===== src/rtl/song_reader.sv =====
// song_reader: walks the song ROM, decodes {note, duration} entries and holds each note for its beats.
// Optional macro SONG_LOOP_EN: restart the selected song after its last entry instead of going idle.
module song_reader #(
    parameter int ADDR_W = 7,
    parameter int SONG_W = 2,
    parameter int NOTE_W = 6,
    parameter int DUR_W  = 6
) (
    input  logic                    clk,
    input  logic                    reset_n,
    input  logic                    play,
    input  logic [SONG_W-1:0]       song,
    input  logic                    beat,
    output logic [ADDR_W-1:0]       rom_addr,
    input  logic [NOTE_W+DUR_W-1:0] rom_dout,
    output logic [NOTE_W-1:0]       note,
    output logic                    new_note,
    output logic                    busy,
    output logic                    song_done
);
    localparam int IW = ADDR_W - SONG_W;
    localparam logic [IW-1:0] IDX_MAX = '1;

    typedef enum logic [1:0] {IDLE, FETCH, DECODE, PLAY} state_t;

    state_t            state;
    logic [SONG_W-1:0] song_q;
    logic [IW-1:0]     idx;
    logic [IW-1:0]     idx_next;
    logic [DUR_W-1:0]  dur_cnt;
    logic [DUR_W-1:0]  dur_field;
    logic [NOTE_W-1:0] note_field;
    logic              song_change;
    logic              advance;

    assign dur_field   = rom_dout[DUR_W-1:0];
    assign note_field  = rom_dout[NOTE_W+DUR_W-1:DUR_W];
    assign idx_next    = idx + IW'(1);
    assign song_change = (state != IDLE) && (song != song_q);

    // A song change overrides any beat or end-of-entry happening in the same cycle.
    assign advance = !song_change &&
                     (((state == DECODE) && (dur_field == '0)) ||
                      ((state == PLAY) && play && beat && (dur_cnt == DUR_W'(1))));

    always_ff @(posedge clk or negedge reset_n) begin
        if (!reset_n) begin
            state     <= IDLE;
            song_q    <= '0;
            idx       <= '0;
            rom_addr  <= '0;
            dur_cnt   <= '0;
            note      <= '0;
            new_note  <= 1'b0;
            busy      <= 1'b0;
            song_done <= 1'b0;
        end else begin
            new_note  <= 1'b0;
            song_done <= 1'b0;
            if (song_change) begin
                song_q   <= song;
                idx      <= '0;
                rom_addr <= {song, {IW{1'b0}}};
                note     <= '0;
                dur_cnt  <= '0;
                state    <= FETCH;
            end else if (advance) begin
                dur_cnt <= '0;
                if (idx == IDX_MAX) begin
                    song_done <= 1'b1;
`ifdef SONG_LOOP_EN
                    idx      <= '0;
                    rom_addr <= {song_q, {IW{1'b0}}};
                    state    <= FETCH;
`else
                    note     <= '0;
                    busy     <= 1'b0;
                    state    <= IDLE;
`endif
                end else begin
                    idx      <= idx_next;
                    rom_addr <= {song_q, idx_next};
                    state    <= FETCH;
                end
            end else begin
                // rom_addr is set on entry to FETCH so the ROM sees a stable address for the whole cycle.
                case (state)
                    IDLE: begin
                        if (play) begin
                            song_q   <= song;
                            idx      <= '0;
                            rom_addr <= {song, {IW{1'b0}}};
                            busy     <= 1'b1;
                            state    <= FETCH;
                        end
                    end
                    FETCH: begin
                        state <= DECODE;
                    end
                    DECODE: begin
                        note     <= note_field;
                        dur_cnt  <= dur_field;
                        new_note <= 1'b1;
                        state    <= PLAY;
                    end
                    PLAY: begin
                        if (play && beat && (dur_cnt != '0)) begin
                            dur_cnt <= dur_cnt - DUR_W'(1);
                        end
                    end
                    default: begin
                        state <= IDLE;
                    end
                endcase
            end
        end
    end
endmodule

===== config.mk =====
export PLATFORM = ihp-sg13g2
export DESIGN_NAME = song_reader
export DESIGN_NICKNAME = d
export VERILOG_FILES = /design/src/rtl/song_reader.sv
export SDC_FILE = /design/constraint.sdc
export NUM_CORES = 1
export LEC_CHECK = 0
export CAP_MARGIN = 30
export CORE_AREA = 18 18 81 84
export CTS_BUF_LIST = sg13g2_buf_8 sg13g2_buf_16
export DETAILED_ROUTE_END_ITERATION = 6
export DIE_AREA = 0 0 99 102
export DONT_BUFFER_PORTS = 1
export HOLD_SLACK_MARGIN = 0.1
export PLACE_DENSITY = 0.83
export SYNTH_ARGS = -nofsm -noshare
export SYNTH_HDL_FRONTEND = slang
export SYNTH_SLANG_ARGS = --single-unit
export TNS_END_PERCENT = 1

===== constraint.sdc =====
create_clock -name clk -period 3.39 [get_ports clk]
set_input_delay 0 -clock clk [delete_from_list [all_inputs] [get_ports clk]]
set_output_delay 0 -clock clk [all_outputs]
set_load 0.05 [all_outputs]

==> results of run 1 <==
==> layout make-up <==
| class | count | share of cell area, % |
|---|---|---|
| clock buffer | 5 | 4.15 |
| sequential | 26 | 44.8 |
| clock inverter | 2 | 0.383 |
| multi-input combinational | 108 | 36.9 |
| inverter | 13 | 2.49 |
| timing repair buffer | 24 | 11.2 |
==> report_power, final <==
| part | total [uW] | internal [uW] | switching, uW |
|---|---|---|---|
| combinational | 234 | 105 | 129 |
| sequential | 536 | 480 | 56.7 |
| clock | 184 | 111 | 73.0 |
| total | 954 | 695 | 259 |
==> final timing paths <==
kind                                  start           to  slack [ns]  depth (start not counted)
worst max register to register     state[0]  rom_addr[5]        2.02                          7
worst min-delay path            rom_dout[3]     new_note        0.22                          3
worst min register to register   dur_cnt[5]   dur_cnt[5]        0.31                          2
max in group asynchronous           reset_n    song_done        2.37                          4
worst max-delay path               state[0]  rom_addr[5]        2.02                          7
min in group asynchronous           reset_n      note[4]        0.48                          2
==> flip-flops by register name, indices dropped and copies added (netlist names) <==
signal,flops
state,2
dur_cnt,6
song_q,2
busy,1
new_note,1
rom_addr,7
song_done,1
note,6
==> tightest hold or removal path, stage by stage <==
cell and delay [ns]:
sg13g2_nor2_1 0.09, sg13g2_a21oi_1 0.11, sg13g2_nor2b_2 0.12
==> routing by layer <==
layer	track usage [%]	vias to the layer above
Metal5	0	-
Metal4	0	0
Metal3	9.70	35
Metal2	18.7	534
Metal1	-	594
==> cells in the mapped netlist, drive strengths merged <==
cell	count
dfrbpq	26
o21ai	25
a21oi	16
nand2	15
inv	13
nor3	10
nand3	7
nor2b	7
buf	6
mux2	6
nor2	5
or2	4
and3	2
nand2b	2
nor4	2
or3	2
xnor2	2
a22oi	1
and2	1
or4	1
==> repair_timing <==
item                                    4_1_cts  5_1_grt
hold buffers                                 16        0
endpoints found under the setup margin        0        0
endpoints found under the hold margin        45        0
==> per-stage QoR <==
step                area (sq um)  total power [uW]  worst slack, ns  std cells  hold WS [ns]
finish                      2840               954             2.02        178         0.220
global route                2840              1000             1.92        178         0.242
CTS                         2810               955             2.05        174         0.209
detailed placement          2420               755             2.05        151         0.103
global placement            2420               743             2.15        151        0.0994
floorplan                   2460               722             2.21        153        0.0956
==> logic make-up (layout without fill, tap and decap cells) <==
family,count (synthesis),count (layout),synth area share (%)
simple gates,58,58,21.3
compound gates,42,42,15.8
flops,26,26,51.8
buf+inv,19,44,5.46
mux,6,6,4.50
xor+xnor,2,2,1.18
==> metrics list, run 1 <==
* Final Routed Wirelength: around 4700 microns
* Maximum fanout encountered on the critical timing path: 8
- Total length of routed Metal4 wires: between 200 and 250 microns
* Cell mode on critical path: sg13g2_buf_1
- Congestion Overflow GR: 0
* Kind of end point of the critical path: flop
- Worst-case clock buffer depth: 2
- For this design, the sink count on the clock tree is 26.
- The count of nets left with antenna violations once routing finished came out at 0.
- The total area inside the core boundary comes to ~4000 sq um.
- Mean Syn Cell Area: approximately 16 sq um
- Fraction of the cycle the final worst path needs: around 41%
- Post-synthesis cell count: about 150
* Nets: ~200
- On the final layout, the worst clock skew is around 0.0027 ns.
* Run status: completed
* Portion of the post-synthesis area used by sequential elements: approximately half
- In this run, synthesis produced a sequential element count of 26.
* Critical path's top delay family: buffers and inverters
* Final setup vio count: 0
* Routed Metal3 length: roughly 1900 microns
- Largest net degree at the start of global routing: 27
- The number of hold violations in the final report was 0.
- For this run, the detailed router's first-pass iteration total came to 4.
- The worst-case IR drop observed on VDD is approximately 2.3 mV.
* Full die area: 10,100 sq um
- Placer's final routability congestion estimate: roughly 0.48
* Number of slew-limit violations in the final report: 0
- Unrepaired setup endpoints after global routing: false
* Y dimension of the die: between 100 and 150 microns
- STA classifies the critical path startpoint as a flop.
* Critical-path cell with the highest stage delay: sg13g2_buf_1
- Layout cell share with drive strength beyond 1: ~5.6%
- Number of post-CTS setup repair buffers: 0
- Commonest non-fill, non-tap cells in the layout: sg13g2_dfrbpq_1, sg13g2_o21ai_1, sg13g2_dlygate4sd3_1
- Post-Synthesis Cell Area: 2460 sq um
* First-pass GRT wire length: about 7600 microns
- Routed length per placed instance: 26.6 microns
- Max-cap violation count: 0
- Top sig layer: Metal4
* Pleak: approximately 0.092 uW
* Total power divided by cell area: between 300 and 400 nW/um^2
- Tot GR Track Use: 6.87%
* Register area: approximately 1300 sq um
- The critical path is of the reg -> reg type.
* Post_cts resized: 0
- Row generation in the floorplan step produced 17 rows.
- For this run, the number of Yosys warnings is 1.
* Antenna Cells: 0
- Number of fill cells: 186
- Sum of routed wire segments on Metal2: between 2000 and 3000 microns
- The worst hold path belongs to the class in -> reg.
- Number of buffer cells added on primary ports: 0
- The netlist uses 27 different library cells.
- After clock tree synthesis, the clock-pin slew on the worst setup and hold paths is approximately 0.030 ns.
- Ranked by total cell area, the synthesized netlist is headed by sg13g2_dfrbpq_1, sg13g2_o21ai_1, sg13g2_a21oi_1.
- At the pin with the least slew margin, the transition time is roughly 0.34 ns.
* # IOs: 34
* Area share of the leading cell type in the synthesized netlist: 51.8%
* Clock tree from TritonCTS: done
* Post-synthesis cell type with the largest combined area: sg13g2_dfrbpq_1
- DIE WIDTH: between 90 and 100 microns
- Number of remaining DRC errors: 0
- Required time of the worst setup path: about 3.4 ns
- The area growth from synthesis to layout is 15.6%.
- DRT iter0 DRCs: 72
- Number of tap instances: 0
* Area of the multi-input gates: 1050 sq um
* Achievable Freq: about 730 MHz
- H-tree depth: 2
* CP Buf/Inv Count: 2
- Total negative setup slack: 0 ns
- TritonCTS Buffers: 5
- Critical path arrival: 1.40 ns
* CTS root buffer: sg13g2_buf_8
- Average vias per placed instance: approximately 6.5
* Number of max-fanout violations in the final report: 0
- Summed over all nets, the half-perimeter wirelength after detailed placement is about 3400 microns.
- Cells fill a little under three quarters of the core in the end.
- The via count of the first global-routing pass is approximately 1.2k.
- The initial antenna violation count came to 0.
- CP cell instances: buf_1, nor2_1, a21oi_1, buf_1, nand2b_1, mux2_2, mux2_1
- In this design, the stage delay of the slowest critical-path cell is 0.22 ns.
- For this configuration, the core starts out at a cell density of roughly 60%.
* Clk Latency, worst-skew pair: between 0.1 and 0.15 ns
* Vias post-DR: between 1k and 1.5k
- Leaving out fill and tap cells, the most frequent cell in the layout is sg13g2_dfrbpq_1.
- Minimum period implied by the final worst setup slack: ~1.4 ns
- Synthesis produced a netlist with a net count of 171.
* Worst rel slew slack: 86.6%
Power figures use the tool's default switching activity.
==> run 2: changes to the inputs <==
--- a/config.mk
+++ b/config.mk
@@ -6,13 +6,12 @@
 export NUM_CORES = 1
 export LEC_CHECK = 0
 export CAP_MARGIN = 30
-export CORE_AREA = 18 18 81 84
+export CORE_UTILIZATION = 61
 export CTS_BUF_LIST = sg13g2_buf_8 sg13g2_buf_16
 export DETAILED_ROUTE_END_ITERATION = 6
-export DIE_AREA = 0 0 99 102
 export DONT_BUFFER_PORTS = 1
 export HOLD_SLACK_MARGIN = 0.1
-export PLACE_DENSITY = 0.83
+export PLACE_DENSITY = 0.8
 export SYNTH_ARGS = -nofsm -noshare
 export SYNTH_HDL_FRONTEND = slang
 export SYNTH_SLANG_ARGS = --single-unit
==> constraint.sdc (replaced) <==
create_clock -name clk -period 1.4 [get_ports clk]
set_input_delay 0 -clock clk [delete_from_list [all_inputs] [get_ports clk]]
set_output_delay 0 -clock clk [all_outputs]
set_load 0.05 [all_outputs]
==> run 2 against run 1 <==
  * Flip-flop and latch count unchanged
  * Register-to-register slack worse by 1.8 ns
  * Non-clock buffer count up 8
  * Worst setup slack worse by 1.8 ns
  * Highest routed layer unchanged
  * Critical path depth down 2
  * Clock skew about the same
  * Combinational power up 140%
  * Sequential power up 140%
  * Largest cell class unchanged
==> metrics list, run 2 (same netlist as run 1, synthesis figures left out) <==
- After floorplanning, the core was divided into 16 placement rows.
- Layout cell share with drive strength beyond 1: 5.38%
- Worst-case clock buffer depth: 2
* Number of flip-flops in the largest register: 7
- Sum of routed wire segments on Metal2: around 2500 microns
* Clock tree from TritonCTS: done
- Summed over all failing endpoints, the final setup total negative slack is 0 ns.
* Pleak: 0.0749 uW
* Routed Metal3 length: ~1900 microns
- Number of sinks driven by the clock tree: 26
* Startpoint-to-endpoint class of the critical path: reg -> reg
- The initial antenna violation count was 0.
- Achievable Freq: 838 MHz
- Vias post-DR: 1,171
- Average vias per placed instance: ~6.3
- The count of buffers added on input and output ports is 0.
- Y dimension of the die: between 90 and 100 microns
- The clock arrives with ~0.0024 ns of skew.
- Counting instances, the worst hold path has a depth of 3.
- The number of max-slew violations in the final report was 0.
- Global routing consumed, on the Metal4 layer, less than 1% of the routing resources.
- STA puts the critical path data required time at between 1 and 1.5 ns.
- CTS root buffer: sg13g2_buf_8
- Total power divided by cell area: 799 nW/um^2
- STA classifies the critical path startpoint as a flop.
* Minimum period implied by the final worst setup slack: between 1 and 1.5 ns
* Routed length per placed instance: between 20 and 25 microns
- First-pass GRT wire length: 7430 microns
- Number of fill cells: about 170
- The congestion estimate from routability-driven global placement came to around 0.49.
* Run status: completed
* Worst reg2reg path startpoint: dur_cnt[1]
- Metal2 is the most crowded layer.
- Worst Hold Class: in -> reg
- Relative area change from synthesis to final layout: 18.0%
- Final setup vio count: 0
- The floorplan step defined a die boundary enclosing just under 10,000 sq um.
- Of all nets on the critical path, the largest fanout is 5.
* DP Area: approximately 2500 sq um
- Wire segments on Metal4 add up to ~96 microns in the final route.
- The count of nets left with antenna violations once routing finished came out at 0.
* Final Routed Wirelength: approximately 4600 microns
- Global routing used between 10% and 20% of the available Metal3 tracks.
* Number of remaining DRC errors: 0
- Area inside the core boundary: roughly 3800 sq um
- After clock tree synthesis, the clock-pin slew on the worst setup and hold paths is 0.03 ns.
- Critical path arrival: 1.22 ns
- Congestion Overflow GR: 0
* Slew at the pin closest to its max-slew limit: a little under 0.3 ns
* Worst hold slack after final layout: approximately 0.19 ns
- HP Start: rom_dout[3]
- Setup repair after global routing left no endpoint under its margin.
* Max-cap violation count: 0
* DIE WIDTH: a little under 100 microns
* Number of tap instances: 0
- 0 antenna diodes ended up in the layout.
- In the layout the commonest cells are sg13g2_dfrbpq_1, sg13g2_o21ai_1, sg13g2_buf_1, sg13g2_dlygate4sd3_1.
- Post_cts resized: 0
- For this configuration, the core starts out at a cell density of 64.6%.
* Tot GR Track Use: 7.06%
- Final number of hold-violating endpoints: 0
- Worst setup path startpoint: dur_cnt[1]
- H-tree depth: 2
* Nets: 204
* Kind of end point of the critical path: flop
* 1st-pass router iterations: 4
* Post-detailed-placement half-perimeter wirelength: about 3300 microns
- For the worst flop-to-flop path, the logic depth is 5.
- The later pin in the worst-skew pair is clocked with a latency of 0.14 ns.
- Leaving out fill and tap cells, the most frequent cell in the layout is sg13g2_dfrbpq_1.
- Largest net degree at the start of global routing: 27
- Top flop regs: rom_addr x7, dur_cnt x6, note x6
- Global Route Metal2 Usage: about a fifth
* Fraction of the cycle the final worst path needs: 85.2%
- TritonCTS Buffers: 5
- DRT iter0 DRCs: 74
- Peak VDD IR: a little over 8 mV
- With fillers left out, the area of the finished cells amounts to approximately 2900 sq um.
- The via count of the first global-routing pass came to between 1k and 1.5k.
- Worst rel slew slack: a little under 90%
* # IOs: 34
- Ranked by flip-flop count, first place goes to rom_addr.
* Number of max-fanout violations in the final report: 0
## run 2: path summary, 6_finish.rpt
check                              endpoint  slack [ns]
max in group asynchronous          new_note        0.53
worst min-delay path               new_note        0.19
worst max register to register  rom_addr[6]        0.21
worst max-delay path            rom_addr[6]        0.21
worst min register to register   dur_cnt[5]        0.31
min in group asynchronous       rom_addr[3]        0.56
## run 2: power by group
part / internal, uW / switching (uW)
clock network: 268 / 174
logic: 264 / 309
registers: 1160 / 141
total: 1690 / 624
## run 2: layout make-up
type                       count  area [sq um]  share of cell area (%)
clock buffer                   5           118                    4.07
clock inverter                 2          10.9                   0.375
sequential                    26          1270                    43.9
multi-input combinational    108          1050                    36.2
timing repair buffer          32           377                    13.0
inverter                      13          70.8                    2.44
## run 2: routing by layer
metal	share of wire [%]	up-vias
Metal1	-	611
Metal5	0	-
Metal2	56	534
Metal3	42	26
Metal4	2.1	0
## run 2: metrics by stage
stage	util (%)	worst slack (ns)	power, uW	cells
global route	76.3	0.133	2420	186
global placement	65.3	0.258	1820	159
finish	76.3	0.207	2320	186
detailed placement	65.3	0.221	1840	159
floorplan	-	0.216	1750	153
CTS	75.5	0.203	2320	182
## run 2: worst max-delay path, stage by stage, from the launching register on
cell and delay, ns:
sg13g2_dfrbpq_1 0.21, sg13g2_or3_1 0.19, sg13g2_or4_1 0.26, sg13g2_nand2_2 0.08
sg13g2_mux2_2 0.20, sg13g2_mux2_1 0.13
## run 2: repair_timing
item                      in CTS  in global routing
setup buffers                  0                  0
hold endpoints to repair      45                  0
hold buffers                  16                  0
==> run 3: changes to the inputs <==
==> constraint.sdc (replaced) <==
create_clock -name clk -period 1.4 [get_ports clk]
set_input_delay 0 -clock clk [delete_from_list [all_inputs] [get_ports clk]]
set_output_delay 0 -clock clk [all_outputs]
set_load 0.005 [all_outputs]
==> run 3 against run 2 <==
  * Non-clock buffer count fell by 4
  * Largest power group unchanged
  * Power shrank 3.9%
  * Largest cell class unchanged
  * Critical endpoint unchanged
  * Clock power decreased by 1%
  * Via count is 2.3% lower
  * Hold slack better by 0.019 ns
  * Die area did not move
==> metrics list, run 3 (same netlist as run 1, synthesis figures left out) <==
- Max-cap violation count: 0
- Antenna violations before repair: 0
- Power after layout: roughly 2200 uW
* Run status: completed
- Pleak: 0.0796 uW
- Finished Cell Area: around 2900 sq um
- Wires add up to between 4000 and 5000 microns.
* Y dimension of the die: around 98 microns
- Clk Latency, worst-skew pair: ~0.14 ns
- In this run the core area contains 16 standard-cell rows.
- The library cell used most frequently in the layout, excluding fill and tap cells, is sg13g2_dfrbpq_1.
- The worst setup path is launched from a flop.
- Congestion Overflow GR: 0
- Worst rel slew slack: between 80 and 90%
* Commonest non-fill, non-tap cells in the layout: sg13g2_dfrbpq_1, sg13g2_o21ai_1, sg13g2_dlygate4sd3_1
- Total power divided by cell area: 775 nW/um^2
- # IOs: 34
- Post-placement setup slack: 0.223 ns
- Clock-pin slew was measured on the worst setup and hold paths at 0.03 ns.
* Peak per-stage delay on the critical path: 0.26 ns
- From synthesis to final layout, the design area changed by 16.8%.
* Critical-path cell with the highest stage delay: sg13g2_or4_1
* Number of sinks driven by the clock tree: 26
- STA classifies the critical path endpoint as a flop.
* Total negative setup slack: 0 ns
* Full die area: slightly below 10,000 sq um
- Biggest register: rom_addr
- The number of clock buffers added by TritonCTS is 5.
- Minimum period implied by the final worst setup slack: approximately 1.2 ns
- After detailed placement, the total cell area comes to 2450 sq um.
- Routability-driven placement finished with a final weighted congestion of 0.485.
- Area inside the core boundary: around 3800 sq um
- The cell sitting at the root of the clock tree is a sg13g2_buf_8.
- DRT iter0 DRCs: 65
- Required time of the worst setup path: 1.43 ns
* Final setup vio count: 0
* Slew at the pin closest to its max-slew limit: about 0.31 ns
- For the worst setup path, the data arrival time is ~1.2 ns.
- Number of slew-limit violations in the final report: 0
- Across the routed clock network, the largest skew measured is 0.00301 ns.
- Along the worst path, the maximum fanout reaches 5.
- Counting along the longest clock path gives a buffer depth of 2.
- Layout cell share with drive strength beyond 1: 5.49%
* Average vias per placed instance: around 6.3
* Post-detailed-placement half-perimeter wirelength: about 3200 microns
* Clock tree from TritonCTS: done
* Number of remaining DRC errors: 0
* Via count of the first global-routing pass: between 1k and 1.5k
- The first TritonRoute pass finished after 4 iterations.
* Tot GR Track Use: 6.79%
* First-pass GRT wire length: 7160 microns
* Number of max-fanout violations in the final report: 0
* Routed length per placed instance: between 20 and 25 microns
- Timing would allow up to roughly 840 MHz.
* Antenna Cells: 0
- H-tree depth: 2
- Unrepaired setup endpoints after global routing: false
- Entering global routing, the biggest net connects 27 pins.
* Initial standard-cell utilization of the core: about 65%
- CP cell instances: or3_1, or4_1, nand2_2, mux2_2, mux2_1
* Number of buffer cells added on primary ports: 0
* Number of flip-flops in the largest register: 7
- DIE WIDTH: a little under 100 microns
- In this run the remaining antenna-violating nets after routing total 0.
- The setup path with the least slack is of type reg -> reg.
* Fraction of the cycle the final worst path needs: about 85%
- Vias post-DR: ~1.1k
- Counting the fill cells in the layout gives between 150 and 200.
- Number of post-CTS setup repair buffers: 0
- In the final design database the tool counted 200 nets.
- During tapcell insertion the tool placed 0 well taps.
- Peak VDD IR: a little under 8 mV
* Final number of hold-violating endpoints: 0
- Setup slack on the critical path of the routed design comes to approximately 0.21 ns.
* Final core utilization: 75.5%
- The largest registers in the layout are rom_addr x7, dur_cnt x6, note x6.
- The tightest min-delay check is of the in -> reg type.
## run 3: timing repair
action                                 in CTS  in global routing
endpoints found under the hold margin      45                  0
setup endpoints to repair                   0                  0
hold buffers                               16                  0
resized for setup                           0                  0
## run 3: path summary, 6_finish.rpt
kind                              from     endpoint  slack (ns)  depth (start not counted)
max                         dur_cnt[1]  rom_addr[6]        0.21                          5
min                        rom_dout[3]  rom_addr[0]        0.20                          5
max reg2reg                 dur_cnt[1]  rom_addr[6]        0.21                          5
min reg2reg                 dur_cnt[5]   dur_cnt[5]        0.31                          2
max in group asynchronous      reset_n  rom_addr[0]        0.66                          3
min in group asynchronous      reset_n      note[4]        0.60                          3
## run 3: where the power goes
part	total (uW)	switching (uW)	internal (uW)
clock	437	169	268
combinational	566	302	264
sequential	1220	63.0	1160
## run 3: area by class of cell
cell class	instances	area (sq um)	share of cell area (%)
multi-input combinational	108	1050	36.6
timing repair buffer	28	348	12.1
clock inverter	2	10.9	0.379
inverter	13	70.8	2.46
sequential	26	1270	44.3
clock buffer	5	118	4.11
## run 3: per-layer routing
layer | vias up | wire [microns] | global-route usage (%)
Metal5 | - | 0 | 0
Metal4 | 0 | 189 | 0
Metal3 | 31 | 1870 | 9.74
Metal2 | 509 | 2330 | 18.6
Metal1 | 604 | - | -
## run 3: worst max-delay path: cells and delay by family, from the launching register on
family	cells	cell delay, ns
flip-flops	1	0.21
multiplexers	2	0.33
AND/OR/NAND/NOR	3	0.53
## run 3: through the flow
stage | hold slack (ns) | cells
global route | 0.245 | 182
detailed placement | 0.102 | 154
CTS | 0.201 | 177
global placement | 0.0985 | 154
finish | 0.204 | 182
floorplan | 0.0956 | 153
